File: src/rtl/central_alarme_pkg.sv
// ---------------------------------------------------------------------------
// central_alarme_pkg
// Shared definitions for the alarm central: state encoding, default timing
// constants and zone helpers used by central_alarme and its countdown.
// No ports (package).
// ---------------------------------------------------------------------------
package central_alarme_pkg;

  // State codes are visible on the estado output, so the encoding is fixed.
  typedef enum logic [1:0] {
    DESARMADO      = 2'b00,
    ARMADO         = 2'b01,
    ESPERA_ENTRADA = 2'b10,
    DISPARADO      = 2'b11
  } estado_t;

  // Default durations in clock cycles (the clock runs at 1 Hz, so seconds).
  localparam int unsigned TEMPO_ENTRADA_PADRAO = 30;
  localparam int unsigned TEMPO_SIRENE_PADRAO  = 180;

  // Bit 0 is the delayed entry door, bits 3:1 fire the siren immediately.
  localparam logic [3:0] ZONA_ENTRADA        = 4'b0001;
  localparam logic [3:0] MASCARA_INSTANTANEA = 4'b1110;

  function automatic logic [3:0] zonas_instantaneas(input logic [3:0] sens);
    return sens & MASCARA_INSTANTANEA;
  endfunction

endpackage

File: src/rtl/central_alarme_contador_regressivo.sv
// ---------------------------------------------------------------------------
// contador_regressivo
// 8-bit loadable down-counter that saturates at zero.
// Ports:
//   clk_i       clock, rising edge
//   rst_i       asynchronous active-high reset, clears the count
//   clr_i       synchronous clear (highest priority)
//   load_i      synchronous load of valor_i
//   dec_i       decrement by one, holds at zero
//   valor_i     load value
//   contagem_o  current count
//   zero_o      count is zero
//   ultimo_o    count is one, i.e. the next decrement reaches zero
// ---------------------------------------------------------------------------
module contador_regressivo (
  input  logic       clk_i,
  input  logic       rst_i,
  input  logic       clr_i,
  input  logic       load_i,
  input  logic       dec_i,
  input  logic [7:0] valor_i,
  output logic [7:0] contagem_o,
  output logic       zero_o,
  output logic       ultimo_o
);

  logic [7:0] contagem_q;
  logic [7:0] contagem_d;

  // Clear beats load beats decrement; a decrement at zero leaves it at zero.
  always_comb begin
    contagem_d = contagem_q;
    if (clr_i) begin
      contagem_d = '0;
    end else if (load_i) begin
      contagem_d = valor_i;
    end else if (dec_i && (contagem_q != 8'd0)) begin
      contagem_d = contagem_q - 8'd1;
    end
  end

  always_ff @(posedge clk_i or posedge rst_i) begin
    if (rst_i) begin
      contagem_q <= '0;
    end else begin
      contagem_q <= contagem_d;
    end
  end

  assign contagem_o = contagem_q;
  assign zero_o     = (contagem_q == 8'd0);
  assign ultimo_o   = (contagem_q == 8'd1);

endmodule

File: src/rtl/central_alarme.sv
// ---------------------------------------------------------------------------
// central_alarme
// Four-zone burglar alarm controller: synchronizes the zone sensors, runs the
// arm / entry-delay / siren state machine, and latches the zones that caused
// an alarm since the last arming.
// Ports:
//   gerador_frequencia  1 Hz clock, rising edge
//   reset               asynchronous active-high reset
//   habilitador         1 = armed request, 0 = disarm
//   sensores[3:0]       zone sensors (bit 0 entry door, 3:1 instant zones)
//   sirene              registered siren drive
//   estado[1:0]         current state code
//   tempo_restante[7:0] remaining cycles of the active countdown, else 0
//   zona_disparo[3:0]   zones that caused alarms since last arming
// ---------------------------------------------------------------------------
module central_alarme
  import central_alarme_pkg::*;
#(
  parameter int unsigned TEMPO_ENTRADA = TEMPO_ENTRADA_PADRAO,
  parameter int unsigned TEMPO_SIRENE  = TEMPO_SIRENE_PADRAO
) (
  input  logic       gerador_frequencia,
  input  logic       reset,
  input  logic       habilitador,
  input  logic [3:0] sensores,
  output logic       sirene,
  output logic [1:0] estado,
  output logic [7:0] tempo_restante,
  output logic [3:0] zona_disparo
);

  localparam logic [7:0] CARGA_ENTRADA = TEMPO_ENTRADA[7:0];
  localparam logic [7:0] CARGA_SIRENE  = TEMPO_SIRENE[7:0];

  logic [3:0] sens_meta_q;
  logic [3:0] sens_sinc_q;
  estado_t    estado_q;
  estado_t    estado_d;
  logic       sirene_q;
  logic [3:0] zona_q;
  logic [3:0] zona_d;

  logic       cnt_clr;
  logic       cnt_load;
  logic       cnt_dec;
  logic [7:0] cnt_valor;
  logic [7:0] cnt_contagem;
  logic       cnt_zero;
  logic       cnt_ultimo;

  logic [3:0] instantaneas;
  logic       inst_ativa;
  logic       expirou;

  assign instantaneas = zonas_instantaneas(sens_sinc_q);
  assign inst_ativa   = |instantaneas;
  // The countdown ends on the edge that would take it from 1 to 0, so an
  // N-cycle load gives exactly N cycles in the state; zero covers saturation.
  assign expirou      = cnt_ultimo | cnt_zero;

  contador_regressivo u_contador (
    .clk_i      (gerador_frequencia),
    .rst_i      (reset),
    .clr_i      (cnt_clr),
    .load_i     (cnt_load),
    .dec_i      (cnt_dec),
    .valor_i    (cnt_valor),
    .contagem_o (cnt_contagem),
    .zero_o     (cnt_zero),
    .ultimo_o   (cnt_ultimo)
  );

  // Next-state and countdown control. In every armed state a disarm wins,
  // then an instant zone, then the entry door or the entry timeout.
  always_comb begin
    estado_d  = estado_q;
    zona_d    = zona_q;
    cnt_clr   = 1'b0;
    cnt_load  = 1'b0;
    cnt_dec   = 1'b0;
    cnt_valor = CARGA_ENTRADA;
    case (estado_q)
      DESARMADO: begin
        cnt_clr = 1'b1;
        if (habilitador) begin
          estado_d = ARMADO;
          zona_d   = '0;
        end
      end
      ARMADO: begin
        if (!habilitador) begin
          estado_d = DESARMADO;
          cnt_clr  = 1'b1;
        end else if (inst_ativa) begin
          estado_d  = DISPARADO;
          cnt_load  = 1'b1;
          cnt_valor = CARGA_SIRENE;
          zona_d    = zona_q | instantaneas;
        end else if (sens_sinc_q[0]) begin
          estado_d  = ESPERA_ENTRADA;
          cnt_load  = 1'b1;
          cnt_valor = CARGA_ENTRADA;
        end else begin
          cnt_clr = 1'b1;
        end
      end
      ESPERA_ENTRADA: begin
        if (!habilitador) begin
          estado_d = DESARMADO;
          cnt_clr  = 1'b1;
        end else if (inst_ativa) begin
          estado_d  = DISPARADO;
          cnt_load  = 1'b1;
          cnt_valor = CARGA_SIRENE;
          zona_d    = zona_q | instantaneas;
        end else if (expirou) begin
          estado_d  = DISPARADO;
          cnt_load  = 1'b1;
          cnt_valor = CARGA_SIRENE;
          zona_d    = zona_q | ZONA_ENTRADA;
        end else begin
          cnt_dec = 1'b1;
        end
      end
      DISPARADO: begin
        if (!habilitador) begin
          estado_d = DESARMADO;
          cnt_clr  = 1'b1;
        end else begin
          zona_d = zona_q | sens_sinc_q;
          if (expirou) begin
            estado_d = ARMADO;
            cnt_clr  = 1'b1;
          end else begin
            cnt_dec = 1'b1;
          end
        end
      end
      default: begin
        estado_d = DESARMADO;
        cnt_clr  = 1'b1;
      end
    endcase
  end

  // Two-flop synchronizer plus the state, zone latch and registered siren.
  // The siren follows the next state so it rises with estado=DISPARADO.
  always_ff @(posedge gerador_frequencia or posedge reset) begin
    if (reset) begin
      sens_meta_q <= '0;
      sens_sinc_q <= '0;
      estado_q    <= DESARMADO;
      sirene_q    <= 1'b0;
      zona_q      <= '0;
    end else begin
      sens_meta_q <= sensores;
      sens_sinc_q <= sens_meta_q;
      estado_q    <= estado_d;
      sirene_q    <= (estado_d == DISPARADO);
      zona_q      <= zona_d;
    end
  end

  assign sirene         = sirene_q;
  assign estado         = estado_q;
  assign zona_disparo   = zona_q;
  assign tempo_restante = ((estado_q == ESPERA_ENTRADA) || (estado_q == DISPARADO))
                          ? cnt_contagem : 8'd0;

endmodule

File: config.mk
export PLATFORM = ihp-sg13g2
export DESIGN_NAME = central_alarme
export DESIGN_NICKNAME = d
export VERILOG_FILES = /design/src/rtl/central_alarme_pkg.sv /design/src/rtl/central_alarme_contador_regressivo.sv /design/src/rtl/central_alarme.sv
export SDC_FILE = /design/constraint.sdc
export NUM_CORES = 1
export LEC_CHECK = 0
export BUFFER_PORTS_ARGS = -buffer_cell sg13g2_buf_4
export CAP_MARGIN = 5
export CORE_MARGIN = 17
export CORE_UTILIZATION = 50
export DETAILED_ROUTE_END_ITERATION = 12
export GPL_TIMING_DRIVEN = 0
export PLACE_DENSITY = 0.87
export REMOVE_ABC_BUFFERS = 1
export SLEW_MARGIN = 20
export SYNTH_ARGS = -nofsm -noshare
export SYNTH_HDL_FRONTEND = slang
export SYNTH_HIERARCHICAL = 1
export SYNTH_SLANG_ARGS = --single-unit
export TNS_END_PERCENT = 50
File: constraint.sdc
create_clock -name gerador_frequencia -period 1.4 [get_ports gerador_frequencia]
set_input_delay 0.21 -clock gerador_frequencia [delete_from_list [all_inputs] [get_ports gerador_frequencia]]
set_output_delay 0.21 -clock gerador_frequencia [all_outputs]
set_load 0.01 [all_outputs]
# Word-level counts from Yosys, hierarchy flattened
# Cells that the tools add are included.
# classes
div	0
n_shift	0
reduce_logical	9
magnitude_cmp	0
mul	0
bitwise_logic	3
addsub	1
mux	46
eq_ne	12
# op_table
operator	n
two-way mux 8 bit	9
two-way mux 4 bit	6
two-way mux 2 bit	9
two-way mux 1 bit	16
one-hot mux 4 bit (4 select lines)	1
one-hot mux 8 bit (2 select lines)	1
!= test 2 bit, second input constant	6
AND reduction 6 bit	2
== test 8 x 1 -> 1 bit, second input constant	1
zero test 8 bit	1
bitwise OR 4 bit	2
one-hot mux 2 bit (4 select lines)	1
nonzero test 8 bit	1
subtractor 8 x 1 -> 8 bit, second input constant	1
== test 2 bit, second input constant	3
one-hot mux 1 bit (2 select lines)	2
one-hot mux 1 bit (4 select lines)	1
!= test 3 bit, second input constant	1
nonzero test 3 bit	1
OR reduction 3 bit	1
== test 2 x 1 -> 1 bit, second input constant	1
zero test 2 bit	1
logical AND 1 bit	1
logical OR 1 bit	1
bitwise OR 1 bit	1
# totals
mem_bits_rw	0
latchBits	0
input_bits	7
ff_bits	23
out_inout_bits	15
word_cells	78
romBits	0
memories	0

# Longest topological paths before layout
# depth
word_depth	10
mapped_depth	10
mapped_depth_nobuf	9

# By module
# The synthesis kept the hierarchy.
# modules_own_cells
module	area_each_um2	seq_area_each_um2	instances	cells_per_inst
central_alarme	1297.3	734.8	1	71
contador_regressivo	943.5	391.9	1	65

# Least setup slack after synthesis
# Ideal clock, no wire load.
# synth_timing
kind	register to register
startpoint	register u_contador.contagem_q[4] (netlist: u_contador/contagem_o[4])
endpoint	register u_contador.contagem_q[5] (netlist: u_contador/contagem_o[5])
path_slack_ns	-0.125
required_time_ns	1.283
setup_ns	0.117
path_buffers	1
arrival_time_ns	1.408
period_less_slack_ns	1.525
stages_incl_launch_ff	11
path_cell_list	dfrbpq_1 > nor4_2 > nand3_1 > nor3_1 > nor2_1 > a21oi_2 > nand2b_1 > buf_4 > nor2b_1 > and2_1 > a21o_1
# synth_via
elab_chain_cells	8
word_cells_on_any_way	25
classes_between	add/sub: 1; eq/ne: 1; mux: 18; bitwise: 1; reduce/logical: 4
# synth_rtl
item	line_no	text
start, declared	central_alarme_contador_regressivo.sv:27	logic [7:0] contagem_q;
start signal, assigned	central_alarme_contador_regressivo.sv:46	contagem_q <= contagem_d;
== test 8 x 1 -> 1 bit *	central_alarme_contador_regressivo.sv:52	assign ultimo_o = (contagem_q == 8'd1);
named net cnt_ultimo	central_alarme.sv:49	logic cnt_ultimo;
bitwise OR 1 bit *	central_alarme.sv:59	assign expirou = cnt_ultimo | cnt_zero;
two-way mux 1 bit *	central_alarme.sv:116	end else if (expirou) begin
two-way mux 1 bit *	central_alarme.sv:111	end else if (inst_ativa) begin
two-way mux 1 bit *	central_alarme.sv:108	if (!habilitador) begin
one-hot mux 1 bit (2 select lines) *	central_alarme.sv:82	case (estado_q)
named net cnt_load	central_alarme.sv:44	logic cnt_load;
two-way mux 8 bit	central_alarme_contador_regressivo.sv:35	end else if (load_i) begin
two-way mux 8 bit	central_alarme_contador_regressivo.sv:33	if (clr_i) begin
# Mark *: on every way through the listed nets, which the timed path passes. The rest lies on a longest branch. The select of a mux whose other input is x is not followed.
# A chain may end at the register's enable or synchronous reset.

# Worst setup path in the final report
# layout_timing
startpoint	register u_contador.contagem_q[7] (netlist: u_contador/contagem_o[7])
endpoint	register u_contador.contagem_q[6] (netlist: u_contador/contagem_o[6])
# layout_via
elab_chain_cells	8
word_cells_on_any_way	19
classes_between	eq/ne: 1; mux: 13; bitwise: 1; reduce/logical: 4
# layout_rtl
item	line_no	text
== test 8 x 1 -> 1 bit *	central_alarme_contador_regressivo.sv:52	
named net cnt_ultimo	central_alarme.sv:49	
bitwise OR 1 bit *	central_alarme.sv:59	
two-way mux 1 bit *	central_alarme.sv:116, central_alarme.sv:131	
two-way mux 1 bit	central_alarme.sv:111	
two-way mux 1 bit	central_alarme.sv:108	
one-hot mux 1 bit (2 select lines) *	central_alarme.sv:82	
named net cnt_dec	central_alarme.sv:45	logic cnt_dec;
logical AND 1 bit *	central_alarme_contador_regressivo.sv:37	end else if (dec_i && (contagem_q != 8'd0)) begin
nonzero test 3 bit (no line) *	-	
# Mark *: on every way through the listed nets, which the timed path passes. The rest lies on a longest branch.

==> flow_summary.toml <==
[setup_path]
crit_type = "reg2reg"
cp_data_required_time_ps = 1470
crit_buf_inv = 2
path_common_cell = "nor4_2"
reg2reg_to = "u_contador/contagem_o[6]"
worstPathCellList = "nor4_2 -> nand3_1 -> buf_4 -> nor3_2 -> or2_1 -> nor4_2 -> nand2b_2 -> buf_4 -> nor4_2 -> mux2_1 -> o21ai_1"
r2r_start = "u_contador/contagem_o[7]"
critPathCapture = "u_contador/contagem_o[6]"
r2r_cells = 11
max_stage_delay_ps = 210
crit_path_max_fanout = 3
arrival_ps = 1620
startpoint_type = "flop"
crit_start = "u_contador/contagem_o[7]"
slowest_stage = "dfrbpq_2"
crit_path_end_kind = "flop"
reg2reg_setup_slack_ps = -150
worst-path-stages = 11
critical_path.top_delay_family = "simple AND/OR/NAND/NOR gates"

[power]
vdd_drop_max_mv = 7.56
finalPower_uw = 1400
pwr-share-comb = 0.181
p_sw_uw = 275
p_int_uw = 1130
leakage_uw = 0.0982
clkPwrFrac = 0.145
power.share.switching = 0.196
p_seq_frac = 0.674
power.density_mw_per_mm2 = 467

[sta]
drv_fanout = 0
worstMarginPinSlew_ps = 234
hold_viol = 0
period_needed_ps = 1550
rsz0062_at_grt = "yes"
slew_viol_final = 0
fin_worst_skew_ps = 6.38
relSlewSlack = 0.907
fin_tns_setup_ps = -1090
setup_ws_ps = -152
setup_viol = 9
fin_crit_sh = 1.11
fmax_ghz = 0.644

[clock_tree]
cts_tree = "built"
path_clk_slew_ps = 70
cts_buffers = 5
cts.path.max_buffers = 2
cts-root-buf = "buf_2"
clkLatencyLatePin_ps = 200
cts.sinks = 23
h-tree-depth = 2
cts_hold_buf = 0

[grt]
grt_max_degree = 9
overflow = 0
antenna_found_initial = 0
grt_pass1_vias = 1192
track_usage = 0.0660
grt_pass1_wl_mm = 7.53

[placed_design]
hpwl_mm = 3.02
place_ws_ps = -486
io_buffers = 21
gp_congestion = 0.481

[run_status]
violations = "negative setup slack"
status = "complete, but fails checks"

[synth]
synthTopCellsByCount = "dfrbpq_1, inv_1, nor2_1"
ys_types = 31
synth_ff_type = "dfrbpq_1"
syn_area_mm2 = 0.00224
synth_top_area_share = 0.503
synth_warnings = 4
post_synth.cell_area_avg_um2 = 16.5
synth.most_common_cell = "dfrbpq_1"
synth_area_leaders = "dfrbpq_1, and2_1, inv_1"
synth_cells = 136
synth-seq-cells = 23
seq_area_frac_synth = 0.503
synth_top_area_cell = "dfrbpq_1"

[floorplan]
fp-row-count = 17
n_tap_cell = 0
die-area_mm2 = 0.0102
io_pins = 22
core_mm2 = 0.00426
initial_core_util = 0.526
dieHeight_um = 101
die_w_um = 101

[final_layout]
nFillCells = 207
drive_gt1_frac = 0.282
syn_to_final_growth_pct = 33.8
antenna_cells = 0
area.sequential_mm2 = 0.00114
fin_nets = 214
multiInputGateArea_mm2 = 0.00101

[run]
cap_violations = 0

[route]
avgViaCountPerCell = 6.16
drt-total-wl_mm = 4.64
drc_errors = 0
wl_per_cell_um = 22.5
drt_iter0_drc = 111
ant_nets = 0
routed.top_layer = "Metal5"
firstDrtPassIters = 4
route.metal3.wl_mm = 1.70
vias = 1269
route.metal4.wl_um = 496
wl_metal2_mm = 2.44

[worst_hold_path]
min_path_type = "in2reg"
==> per-layer routing <==
layer / vias up / track usage
Metal1: 621 / -
Metal2: 563 / 0.188
Metal3: 83 / 0.0823
Metal4: 2 / 0.0104
Metal5: - / 0
==> power groups by stage <==
| stage | sequential [µW] | combinational (µW) | clock (µW) |
|---|---|---|---|
| floorplan | 964 | 83.4 | 0 |
| global placement | 966 | 145 | 0 |
| detailed placement | 956 | 172 | 0 |
| CTS | 942 | 239 | 214 |
| global route | 945 | 279 | 234 |
| finish | 944 | 253 | 204 |
==> through the flow <==
step / util / area (µm²) / hold WS, ps / instances
floorplan: - / 2160 / 184 / 132
global placement: 0.579 / 2460 / 185 / 153
detailed placement: 0.598 / 2540 / 189 / 164
CTS: 0.687 / 2920 / 94.8 / 202
global route: 0.705 / 3000 / 74.6 / 206
finish: 0.705 / 3000 / 100 / 206
==> registers in the layout (all words and copies together) (netlist names) <==
signal,count
u_contador/contagem_o,8
sens_sinc_q,4
zona_disparo,4
sirene,1
sens_meta_q,4
estado,2
==> what timing repair did <==
action	CTS	global route
pin swaps	15	11
setup buffers	35	8
setup endpoints to repair	8	11
gates resized for setup	17	10
endpoints found under the hold margin	0	0
==> logic make-up after synthesis <==
logic type,share of synthesized area
AOI/OAI and AO/OA,0.112
buffers and inverters,0.0769
DFF,0.503
muxes,0.0162
other,0.00648
and+or+nand+nor,0.286
==> worst reg2reg max path, stage by stage (launching register included) <==
cell      delay (ps)
dfrbpq_2         210
nor4_2            50
nand3_1           50
buf_4            100
nor3_2            50
or2_1            140
nor4_2           180
nand2b_2         100
buf_4            100
nor4_2           140
mux2_1           200
o21ai_1           90
==> how the worst min path moves through the flow <==
stage | from | cells after the start | slack [ps] | end
after floorplan | sens_meta_q[0] | 0 | 180 | sens_sinc_q[0]
after global placement | sens_meta_q[0] | 0 | 180 | sens_sinc_q[0]
after detailed placement | sens_meta_q[1] | 0 | 190 | sens_sinc_q[1]
after CTS | sensores[2] | 1 | 90 | sens_meta_q[2]
after global routing | sensores[2] | 1 | 70 | sens_meta_q[2]
final | sensores[2] | 1 | 100 | sens_meta_q[2]
==> area by class of cell <==
class	count	area share
Tie cell	4	0.00968
Sequential cell	23	0.380
Inverter	14	0.0260
Multi-Input combinational cell	91	0.338
Clock buffer	5	0.0151
Clock inverter	1	0.00181
Timing Repair Buffer	68	0.230
==> layout by cell type, fill, tap and decap left out, drive strengths merged, types with 5 or more instances in the layout <==
cell and instances:
buf 73, dfrbpq 23, inv 15, nor2 10, and2 9, a21oi 9
o21ai 8, nand2 6, nor4 6, nor3 6, or2 5, nand2b 5
No activity file was read; power rests on OpenSTA's default activity.
